`config.mk`:
```
export PLATFORM = ihp-sg13g2
export DESIGN_NAME = coin_pair_sched_flat
export DESIGN_NICKNAME = d
export VERILOG_FILES = /design/src/rtl/coin_pair_sched_if.sv /design/src/rtl/coin_pair_sched.sv /design/src/flat_wrapper.sv
export SDC_FILE = /design/constraint.sdc
export NUM_CORES = 1
export LEC_CHECK = 0
export ABC_CLOCK_PERIOD_IN_PS = 1800
export BUFFER_PORTS_ARGS = -buffer_cell sg13g2_buf_2
export CAP_MARGIN = 20
export CORE_MARGIN = 24
export CORE_UTILIZATION = 30
export DETAILED_ROUTE_END_ITERATION = 6
export HOLD_SLACK_MARGIN = 0.05
export PLACE_DENSITY = 0.59
export SETUP_SLACK_MARGIN = 0.1
export SYNTH_ARGS = -nofsm -noshare
export SYNTH_HDL_FRONTEND = slang
export SYNTH_SLANG_ARGS = --single-unit
```
`constraint.sdc`:
```
create_clock -name clk -period 1.8 [get_ports clk]
set_input_delay 0.09 -clock clk [delete_from_list [all_inputs] [get_ports clk]]
set_output_delay 0.09 -clock clk [all_outputs]
set_load 0.05 [all_outputs]
```
`src/rtl/coin_pair_sched_if.sv`:
```
// Coin pair scheduler bus: requester side, acceptor side and result handshake.
// master = scheduler, slave = surrounding environment (requesters, acceptor, consumer).
interface coin_pair_sched_if;
    logic [31:0] req_data;
    logic [3:0]  req_valid;
    logic [3:0]  req_ready;
    logic [7:0]  adata;
    logic [7:0]  bdata;
    logic        a_en;
    logic        b_en;
    logic        y_rdy;
    logic [7:0]  ydata;
    logic        y_en;
    logic [7:0]  res_data;
    logic [3:0]  res_tag;
    logic        res_valid;
    logic        res_ready;
    logic        err;

    modport master (
        input  req_data, req_valid, ydata, y_en, res_ready,
        output req_ready, adata, bdata, a_en, b_en, y_rdy,
               res_data, res_tag, res_valid, err
    );

    modport slave (
        output req_data, req_valid, ydata, y_en, res_ready,
        input  req_ready, adata, bdata, a_en, b_en, y_rdy,
               res_data, res_tag, res_valid, err
    );
endinterface

```
`src/rtl/coin_pair_sched.sv`:
```
// Coin pair scheduler: takes two coins from four requesters (round robin),
// hands them to an acceptor, and returns the acceptor result with a tag.
// Optional WAIT timeout compiled in with macro COIN_SCHED_TIMEOUT_EN.
module coin_pair_sched #(
    parameter int unsigned TIMEOUT_CYC = 8
) (
    input  logic               clk,
    input  logic               rst_n,
    coin_pair_sched_if.master  bus
);

    typedef enum logic [2:0] {
        IDLE, GRAB_A, GRAB_B, ISSUE, WAIT, RESP
    } state_t;

    state_t      r_state;
    state_t      w_next;

    logic [7:0]  r_a;
    logic [1:0]  r_a_idx;
    logic [1:0]  r_b_idx;
    logic [1:0]  r_rr_ptr;
    logic [7:0]  r_adata;
    logic [7:0]  r_bdata;
    logic [7:0]  r_res_data;
    logic [3:0]  r_res_tag;
    logic        r_res_valid;

    logic        w_a_found;
    logic [1:0]  w_a_idx;
    logic        w_b_found;
    logic [1:0]  w_b_idx;
    logic [3:0]  w_req_ready;
    logic        w_take_a;
    logic        w_take_b;
    logic        w_issue;
    logic        w_capture;
    logic        w_timeout;
    logic        w_release;
    logic        w_tmo_hit;

    if (TIMEOUT_CYC < 2 || TIMEOUT_CYC > 255) begin : g_bad_timeout
        $error("coin_pair_sched: TIMEOUT_CYC must be within 2..255");
    end

    // Round-robin search for the A coin (from rr_ptr) and the B coin (after a_idx).
    always_comb begin
        w_a_found = 1'b0;
        w_a_idx   = '0;
        w_b_found = 1'b0;
        w_b_idx   = '0;
        for (int unsigned i = 0; i < 4; i++) begin
            if (!w_a_found && bus.req_valid[r_rr_ptr + 2'(i)]) begin
                w_a_found = 1'b1;
                w_a_idx   = r_rr_ptr + 2'(i);
            end
        end
        for (int unsigned i = 1; i < 4; i++) begin
            if (!w_b_found && bus.req_valid[r_a_idx + 2'(i)]) begin
                w_b_found = 1'b1;
                w_b_idx   = r_a_idx + 2'(i);
            end
        end
    end

    // FSM state register.
    always_ff @(posedge clk or negedge rst_n) begin
        if (!rst_n) r_state <= IDLE;
        else        r_state <= w_next;
    end

    // FSM next-state and strobes.
    always_comb begin
        w_next      = r_state;
        w_req_ready = '0;
        w_take_a    = 1'b0;
        w_take_b    = 1'b0;
        w_issue     = 1'b0;
        w_capture   = 1'b0;
        w_timeout   = 1'b0;
        w_release   = 1'b0;
        case (r_state)
            IDLE: begin
                if (|bus.req_valid) w_next = GRAB_A;
            end
            GRAB_A: begin
                if (w_a_found) begin
                    w_req_ready[w_a_idx] = 1'b1;
                    w_take_a             = 1'b1;
                    w_next               = GRAB_B;
                end else begin
                    w_next = IDLE;
                end
            end
            GRAB_B: begin
                if (w_b_found) begin
                    w_req_ready[w_b_idx] = 1'b1;
                    w_take_b             = 1'b1;
                    w_next               = ISSUE;
                end
            end
            ISSUE: begin
                w_issue = 1'b1;
                w_next  = WAIT;
            end
            WAIT: begin
                if (bus.y_en) begin
                    w_capture = 1'b1;
                    w_next    = RESP;
                end else if (w_tmo_hit) begin
                    w_timeout = 1'b1;
                    w_next    = RESP;
                end
            end
            RESP: begin
                if (r_res_valid && bus.res_ready) begin
                    w_release = 1'b1;
                    w_next    = IDLE;
                end
            end
            default: w_next = IDLE;
        endcase
    end

    // Coin latches, operand registers, round-robin pointer and result registers.
    always_ff @(posedge clk or negedge rst_n) begin
        if (!rst_n) begin
            r_a         <= '0;
            r_a_idx     <= '0;
            r_b_idx     <= '0;
            r_rr_ptr    <= '0;
            r_adata     <= '0;
            r_bdata     <= '0;
            r_res_data  <= '0;
            r_res_tag   <= '0;
            r_res_valid <= 1'b0;
        end else begin
            if (w_take_a) begin
                r_a     <= bus.req_data[{w_a_idx, 3'b000} +: 8];
                r_a_idx <= w_a_idx;
            end
            // Operands are loaded only on the B grant so they stay put outside ISSUE.
            if (w_take_b) begin
                r_adata  <= r_a;
                r_bdata  <= bus.req_data[{w_b_idx, 3'b000} +: 8];
                r_b_idx  <= w_b_idx;
                r_rr_ptr <= w_b_idx + 2'd1;
            end
            if (w_capture) begin
                r_res_data  <= bus.ydata;
                r_res_tag   <= {r_a_idx, r_b_idx};
                r_res_valid <= 1'b1;
            end else if (w_timeout) begin
                r_res_data  <= 8'hFF;
                r_res_tag   <= {r_a_idx, r_b_idx};
                r_res_valid <= 1'b1;
            end else if (w_release) begin
                r_res_valid <= 1'b0;
            end
        end
    end

`ifdef COIN_SCHED_TIMEOUT_EN
    localparam logic [7:0] LP_TMO_LAST = 8'(TIMEOUT_CYC - 1);

    logic [7:0] r_tmo_cnt;
    logic       r_err;

    // Fires on the TIMEOUT_CYC-th WAIT cycle without a result.
    assign w_tmo_hit = (r_tmo_cnt == LP_TMO_LAST);

    // WAIT timeout counter and sticky error flag.
    always_ff @(posedge clk or negedge rst_n) begin
        if (!rst_n) begin
            r_tmo_cnt <= '0;
            r_err     <= 1'b0;
        end else begin
            if (w_issue)
                r_tmo_cnt <= '0;
            else if (r_state == WAIT && !bus.y_en && !w_tmo_hit)
                r_tmo_cnt <= r_tmo_cnt + 8'd1;
            if (w_timeout)
                r_err <= 1'b1;
        end
    end

    assign bus.err = r_err;
`else
    assign w_tmo_hit = 1'b0;
    assign bus.err   = 1'b0;
`endif

    assign bus.req_ready = w_req_ready;
    assign bus.adata     = r_adata;
    assign bus.bdata     = r_bdata;
    assign bus.a_en      = w_issue;
    assign bus.b_en      = w_issue;
    assign bus.y_rdy     = w_issue;
    assign bus.res_data  = r_res_data;
    assign bus.res_tag   = r_res_tag;
    assign bus.res_valid = r_res_valid;

endmodule

```
`src/flat_wrapper.sv`:
```
// flat-port wrapper written by rule: the top's interface ports become plain ports
module coin_pair_sched_flat 
#(
    parameter int unsigned TIMEOUT_CYC = 8
)
  (clk, rst_n, bus_req_data, bus_req_valid, bus_ydata, bus_y_en, bus_res_ready, bus_req_ready, bus_adata, bus_bdata, bus_a_en, bus_b_en, bus_y_rdy, bus_res_data, bus_res_tag, bus_res_valid, bus_err);
  coin_pair_sched_if bus_i ();
  input  logic clk;
  input  logic rst_n;
  input wire logic [$bits(bus_i.req_data)-1:0] bus_req_data;
  input wire logic [$bits(bus_i.req_valid)-1:0] bus_req_valid;
  input wire logic [$bits(bus_i.ydata)-1:0] bus_ydata;
  input wire logic [$bits(bus_i.y_en)-1:0] bus_y_en;
  input wire logic [$bits(bus_i.res_ready)-1:0] bus_res_ready;
  output wire logic [$bits(bus_i.req_ready)-1:0] bus_req_ready;
  output wire logic [$bits(bus_i.adata)-1:0] bus_adata;
  output wire logic [$bits(bus_i.bdata)-1:0] bus_bdata;
  output wire logic [$bits(bus_i.a_en)-1:0] bus_a_en;
  output wire logic [$bits(bus_i.b_en)-1:0] bus_b_en;
  output wire logic [$bits(bus_i.y_rdy)-1:0] bus_y_rdy;
  output wire logic [$bits(bus_i.res_data)-1:0] bus_res_data;
  output wire logic [$bits(bus_i.res_tag)-1:0] bus_res_tag;
  output wire logic [$bits(bus_i.res_valid)-1:0] bus_res_valid;
  output wire logic [$bits(bus_i.err)-1:0] bus_err;
  assign bus_i.req_data = bus_req_data;
  assign bus_i.req_valid = bus_req_valid;
  assign bus_i.ydata = bus_ydata;
  assign bus_i.y_en = bus_y_en;
  assign bus_i.res_ready = bus_res_ready;
  assign bus_req_ready = bus_i.req_ready;
  assign bus_adata = bus_i.adata;
  assign bus_bdata = bus_i.bdata;
  assign bus_a_en = bus_i.a_en;
  assign bus_b_en = bus_i.b_en;
  assign bus_y_rdy = bus_i.y_rdy;
  assign bus_res_data = bus_i.res_data;
  assign bus_res_tag = bus_i.res_tag;
  assign bus_res_valid = bus_i.res_valid;
  assign bus_err = bus_i.err;
  coin_pair_sched #(.TIMEOUT_CYC(TIMEOUT_CYC)) u_core (.clk(clk), .rst_n(rst_n), .bus(bus_i));
endmodule
```
==> results.txt, run 1 <==
Tap Count: 0
Placer Congestion: 0.524
Most common cell on crit path: buf_2
Core ar.: 15900 um2
Total Power: 4.95 mW
Worst path bufs/invs: 4
Synth Instances: 258
Worst Path Class, Setup: flip-flop to output port
Syn nets: 306
Number of global-route vias before repair: 2341
Iter 0 DRT Violations: 54
Final ANT Viol Nets: 0
Max-cap violations: 0
Design area: 5890 um2
Fmax: 0.647 GHz
Sequential share of the synthesized area: 46.2%
CTS Buf Count: 9
Compound-Gate Fraction of Synth Area: 7.56%
Wirelength per Cell: 29.5 um
CP max-delay cell: dfrbpq_1
XOR/XNOR Fraction of Synth Area: 0.298%
Worst Tran Pin Value: 341 ps
Slowest cell delay on critical path: 220 ps
Syn Area/Cell: 18.9 um2
Vias/cell: 5.71
Min cycle time layout: 1540 ps
PD cells: 841 nW/um2
Max-fanout violation count: 0
Clock tree from TritonCTS: done
Simple-gate area share of the yosys netlist: 12.0%
Final period util: 85.8%
Worst skew pair latency: 230 ps
Gr ovfl total: 0
Setup_tns: 0 ps
Row count: 33
HPWL after detailed placement: 8930 um
Max Fanout on Critical Path: 5
CTS root buf: buf_4
Worst-path clk slew: 50 ps
Worst-path cell chain: buf_2, nor2_1, nand2b_1, a221oi_1, buf_2, buf_2, nand4_1, a21oi_1, buf_4
Critical Path RT: 1710 ps
Antenna cells: 0
First-pass GRT wire length: 16600 um
Area contributors post-synth: dfrbpq_1 (46%), mux2_1 (17%), mux4_1 (6.3%), inv_1 (4.5%), a221oi_1 (3.6%)
Ratio of cells with drive above 1 in the final layout: 27.3%
CP arrival: 1450 ps
Placement Setup Slack: 192 ps
RSZ-0062 raised after global routing: yes
GRT Util Overall: 4.91%
Vias: 2130
Yosys top cell area share: 46.2%
Fillcell total: 1022
Max rail drop VDD: 0.00552 V
Total wire length: 11000 um
I/O Buffers: 83
Worst-case clock buffer depth: 2
Clock sink count: 46
Largest net degree at the start of global routing: 9
Yosys Warn Count: 1
I/O pin count: 85
# setup viols final: 0
Number of synthesized register bits: 46
Die Area: 30800 um2
Max-slew violation count: 0
Die Width: 175 um
Largest family of logic cells by synthesized area: multiplexers
Status: completed
CP delay by family, top: buffers and inverters
Drt drc: 0
Initial Util: 30.7%
Slew headroom: 86.4%
Final net count: 421
Total iterations of the first detailed-routing run: 5
Synth Cell Area: 4870 um2
Clock skew: 5.23 ps
Yosys cell types: 32
Mux share of post-synthesis cell area: 23.8%
H-tree Lvls: 3
CP startpoint kind: flip-flop
Syn-to-layout area delta: 20.8%
Initial antenna violation count: 0
Placement-stage cell area: 5560 um2
Final hold vios: 0
Critical Path Sink Type: output port
Yosys top cell by area: dfrbpq_1
Hold Crit Class: input pin to flip-flop
Die H: 175 um
Final WS setup: 255 ps
Leakage: 654 nW
through the flow:
step | hold WS, ps | std cells | utilization [%]
after floorplan | 187 | 258 | -
after global placement | 283 | 351 | 35.0
after detailed placement | 280 | 351 | 35.0
after CTS | 74.3 | 373 | 37.0
after global routing | 91.6 | 373 | 37.1
final | 91.4 | 373 | 37.1
report_power, final:
group | internal [mW] | switching (mW) | total, mW
registers | 2.07 | 0.191 | 2.26
logic | 0.977 | 1.30 | 2.27
clock network | 0.187 | 0.226 | 0.414
path summary, 6_finish.rpt:
kind / depth (start not counted) / to / slack (ps) / startpoint
worst max-delay path: 9 / bus_req_ready[3] / 260 / u_core.r_a_idx[1]$_DFFE_PN0P_
worst min-delay path: 4 / u_core.r_state[0]$_DFFE_PN0P_ / 90 / bus_res_ready
worst max register to register: 7 / u_core.bus.bdata[2]$_DFFE_PN0P_ / 400 / u_core.r_a_idx[1]$_DFFE_PN0P_
worst min register to register: 2 / u_core.r_b_idx[0]$_DFFE_PN0P_ / 310 / u_core.r_b_idx[0]$_DFFE_PN0P_
max in group asynchronous: 3 / u_core.r_b_idx[1]$_DFFE_PN0P_ / 1130 / rst_n
min in group asynchronous: 1 / u_core.r_a_idx[1]$_DFFE_PN0P_ / 110 / rst_n
cells in the final DEF, fill, tap and decap left out, types with 9 or more instances in the layout:
master and count:
buf_2 87, mux2_1 47, dfrbpq_1 46, inv_1 42, buf_1 24, nor2_1 17
a221oi_1 12, nand2_1 11, buf_4 11, a21oi_1 10, dlygate4sd3_1 9
sequential cells by signal, indices dropped and copies added (netlist names):
name                  count
u_core.r_a                8
u_core.bus.res_data       8
u_core.bus.adata          8
u_core.bus.res_tag        4
u_core.bus.res_valid      1
u_core.r_b_idx            2
u_core.bus.bdata          8
u_core.r_rr_ptr           2
u_core.r_a_idx            2
u_core.r_state            3
layer usage:
metal	vias up	GRT usage (%)	wire, um
Metal1	1158	-	-
Metal2	954	12.2	5940
Metal3	18	7.86	4900
Metal4	0	0	148
Metal5	-	0	0
layout make-up:
class / count / area, um2 / area share, %
tie cells: 1 / 7.26 / 0.123
clock buffers: 9 / 131 / 2.22
repair buffers: 122 / 1140 / 19.4
multi-input cells: 153 / 2130 / 36.1
inverters: 40 / 218 / 3.70
clock inverters: 2 / 10.9 / 0.185
flip-flops and latches: 46 / 2250 / 38.3
cell families (layout without fill, tap and decap cells):
logic type / after synthesis / in the layout
other cells: 1 / 1
buf+inv: 58 / 173
mux: 55 / 55
compound gates: 32 / 32
xor+xnor: 1 / 1
simple gates: 65 / 65
flops: 46 / 46
what timing repair did:
item | in CTS | in global routing
endpoints found under the hold margin | 9 | 0
hold buffers | 9 | 0
resized for setup | 1 | 6
setup endpoints to repair | 3 | 4
setup buffers | 2 | 0
pin swaps | 1 | 0
worst min-delay path: stages:
cell,delay [ps]
buf_2,60
nand2_1,60
nand3_1,50
o21ai_1,40
cells in the mapped netlist:
cell and number:
mux4_1 8, nand2_1 11, nor2b_1 7, a21o_1 3, a22oi_1 1, nand4_1 3, nand3_1 4, tielo 1
inv_1 40, buf_16 1, dfrbpq_1 46, buf_4 4, mux2_1 47, nor3_1 2, o21ai_1 6, xnor2_1 1
buf_8 4, or2_1 1, nand2b_1 4, a221oi_1 12, buf_2 4, nor4_1 2, nand2_2 1, nor4_2 1
buf_1 5, nand3b_1 1, nor2_1 17, or4_1 2, a21oi_1 10, and2_1 7, and4_1 1, nor2_2 1
No activity file was read; power rests on OpenSTA's default activity.
==> run 2, diff against run 1 <==
--- a/config.mk
+++ b/config.mk
@@ -5,6 +5,7 @@
 export SDC_FILE = /design/constraint.sdc
 export NUM_CORES = 1
 export LEC_CHECK = 0
+export ABC_AREA = 1
 export ABC_CLOCK_PERIOD_IN_PS = 1800
 export BUFFER_PORTS_ARGS = -buffer_cell sg13g2_buf_2
 export CAP_MARGIN = 20
==> results.txt, run 2 <==
H-tree Lvls: 3 (unchanged)
Iter 0 DRT Violations: 133 (+150%)
Clock sink count: 46 (unchanged)
Multi-input gate area: 2810 um2 (+32%)
Placement Setup Slack: 100 ps (-91.7 ps)
Tap Count: 0 (unchanged)
I/O pin count: 85 (unchanged)
Clock tree from TritonCTS: done
Syn Area/Cell: 13.1 um2 (-31%)
Final hold vios: 0 (unchanged)
Area contributors post-synth: dfrbpq_1 (42%), nand2_1 (12%), nand3_1 (12%), nor2_1 (6.9%), nor2b_1 (5.4%)
Max-fanout violation count: 0 (unchanged)
Vias/cell: 5.70 (-0.23%)
Yosys top cell area share: 41.9% (-4.4 points)
I/O Buffers: 83 (unchanged)
Count leader, synth: nand2_1
Final ANT Viol Nets: 0 (unchanged)
CTS Buf Count: 9 (unchanged)
Min-Delay Startpoint: bus_res_ready
Origin of the critical flop-to-flop path: u_core.r_rr_ptr[0]$_DFFE_PN0P_
Total Power: 6.74 mW (+36%)
Register area: 2260 um2 (+0.24%)
Design area: 6840 um2 (+16%)
Critical Path Sink Type: output port
Syn nets: 458 (+50%)
Fmax: 0.593 GHz (-8.3%)
Max Fanout on Critical Path: 5 (unchanged)
Number of global-route vias before repair: 3164 (+35%)
Gr ovfl total: 0 (unchanged)
Max rail drop VDD: 0.0234 V (+320%)
CP max-delay cell: dfrbpq_2
Placer Congestion: 0.545 (+4.0%)
Worst skew pair latency: 240 ps (about the same)
Max-cap violations: 0 (unchanged)
First-pass GRT wire length: 21200 um (+28%)
Largest net degree at the start of global routing: 9 (unchanged)
Total wire length: 14300 um (+30%)
Clock skew: 8.72 ps (+3.50 ps)
HPWL after detailed placement: 11400 um (+28%)
Main synth FF type: dfrbpq_1
Critical Path RT: 1710 ps (about the same)
PD cells: 986 nW/um2 (+17%)
CP startpoint kind: flip-flop
Wirelength per Cell: 25.9 um (-12%)
Vias: 3145 (+48%)
Placement-stage cell area: 6230 um2 (+12%)
Setup_tns: 0 ps (unchanged)
Status: completed
RSZ-0062 raised after global routing: yes
Synth Cell Area: 5380 um2 (+10%)
Max-slew violation count: 0 (unchanged)
Fillcell total: 1153 (+13%)
Slowest cell delay on critical path: 220 ps (about the same)
Initial antenna violation count: 0 (unchanged)
Worst-case clock buffer depth: 2 (unchanged)
Crit path from: u_core.r_rr_ptr[0]$_DFFE_PN0P_
Top post-synthesis cells by count: nand2_1 (87), nand3_1 (69), nor2_1 (51)
Sequential share of the synthesized area: 41.9% (-4.4 points)
Worst-path clk slew: 50 ps (about the same)
Die Area: 33100 um2 (+7.5%)
Leakage: 671 nW (+2.6%)
Yosys top cell by area: dfrbpq_1
Worst Tran Pin Value: 369 ps (+28.2 ps)
Final period util: 93.6% (+7.8 points)
Min cycle time layout: 1690 ps (+140 ps)
Worst-path cell chain: buf_1, xor2_1, nand2_1, nand3_1, nand3_1, nand2_2, buf_2, nand2_2, o21ai_1, buf_4
# setup viols final: 0 (unchanged)
CTS root buf: buf_4
Yosys Warn Count: 1 (unchanged)
Hold Crit Class: input pin to flip-flop
Final hold slack: 102 ps (+10.2 ps)
Final non-filler cell total: 552 (+48%)
Syn-to-layout area delta: 27.1%
Total iterations of the first detailed-routing run: 4 (-1)
Core ar.: 17100 um2 (+8.1%)
Ratio of cells with drive above 1 in the final layout: 27.5% (+0.19 points)
GRT Util Overall: 5.72% (+0.81 points)
Yosys cell types: 24 (-25%)
Antenna cells: 0 (unchanged)
Die Width: 182 um (+3.7%)
Die H: 182 um (+3.7%)
Row count: 34 (+3.0%)
Final WS setup: 115 ps (-140 ps)
Slew headroom: 85.3% (-1.1 points)
Number of synthesized register bits: 46 (unchanged)
Commonest non-fill, non-tap cell in the layout: buf_2
Final net count: 600 (+43%)
Commonest non-fill, non-tap cells in the layout: buf_2 (94), nand2_1 (78), nand3_1 (69)
Final core occ: 39.9% (+2.8 points)
Synth Instances: 410 (+59%)
Drt drc: 0 (unchanged)
# placed instances: 512 (+46%)
Worst Path Class, Setup: flip-flop to output port
Initial Util: 31.4% (+0.65 points)
CP arrival: 1600 ps (+150 ps)
-- run 2: what timing repair did --
item / CTS / global route
endpoints found under the setup margin: 6 / 22
pin swaps: 5 / 16
gates resized for setup: 14 / 32
hold endpoints to repair: 8 / 0
setup buffers: 7 / 14
hold buffers: 8 / 0
-- run 2: logic make-up after synthesis --
group / after synthesis / synth area share (%)
xor+xnor: 3 / 0.809
other cells: 1 / 0.135
simple gates: 262 / 40.0
flops: 46 / 41.9
buf+inv: 50 / 7.22
compound gates: 38 / 6.54
mux: 10 / 3.37
-- run 2: worst paths after layout --
check,endpoint,slack (ps),cells after the start
hold reg to reg,u_core.bus.adata[6]$_DFFE_PN0P_,300,2
max in group asynchronous,u_core.r_state[1]$_DFFE_PN0P_,1190,3
setup / recovery,bus_req_ready[2],110,10
min in group asynchronous,u_core.bus.bdata[5]$_DFFE_PN0P_,130,1
hold / removal,u_core.bus.res_valid$_DFFE_PN0P_,100,4
setup reg to reg,u_core.r_a[6]$_DFFE_PN0P_,150,13
-- run 2: cell type report --
class	count	share of cell area, %
Inverter	30	2.49
Clock inverter	2	0.159
Tie cell	1	0.106
Sequential cell	46	33.0
Multi-Input combinational cell	313	41.0
Clock buffer	9	1.91
Timing Repair Buffer	151	21.3
-- run 2: worst max-delay path: cells and delay by family, from the launching register on --
family                 cells  cell delay, ps
AND/OR/NAND/NOR            5             480
buffers and inverters      3             340
flip-flops                 1             220
XOR/XNOR                   1             180
AO/OA/AOI/OAI              1             130
-- run 2: metal layers --
metal | vias up | wire (um) | track usage, %
Metal4 | 0 | 599 | 0.0538
Metal1 | 1646 | - | -
Metal5 | - | 0 | 0
Metal2 | 1409 | 6990 | 13.2
Metal3 | 90 | 6730 | 9.97
-- run 2: report_power, final --
| group | switching (mW) | internal [mW] |
|---|---|---|
| clock | 0.239 | 0.188 |
| combinational | 2.53 | 1.53 |
| sequential | 0.173 | 2.09 |
| total | 2.94 | 3.80 |
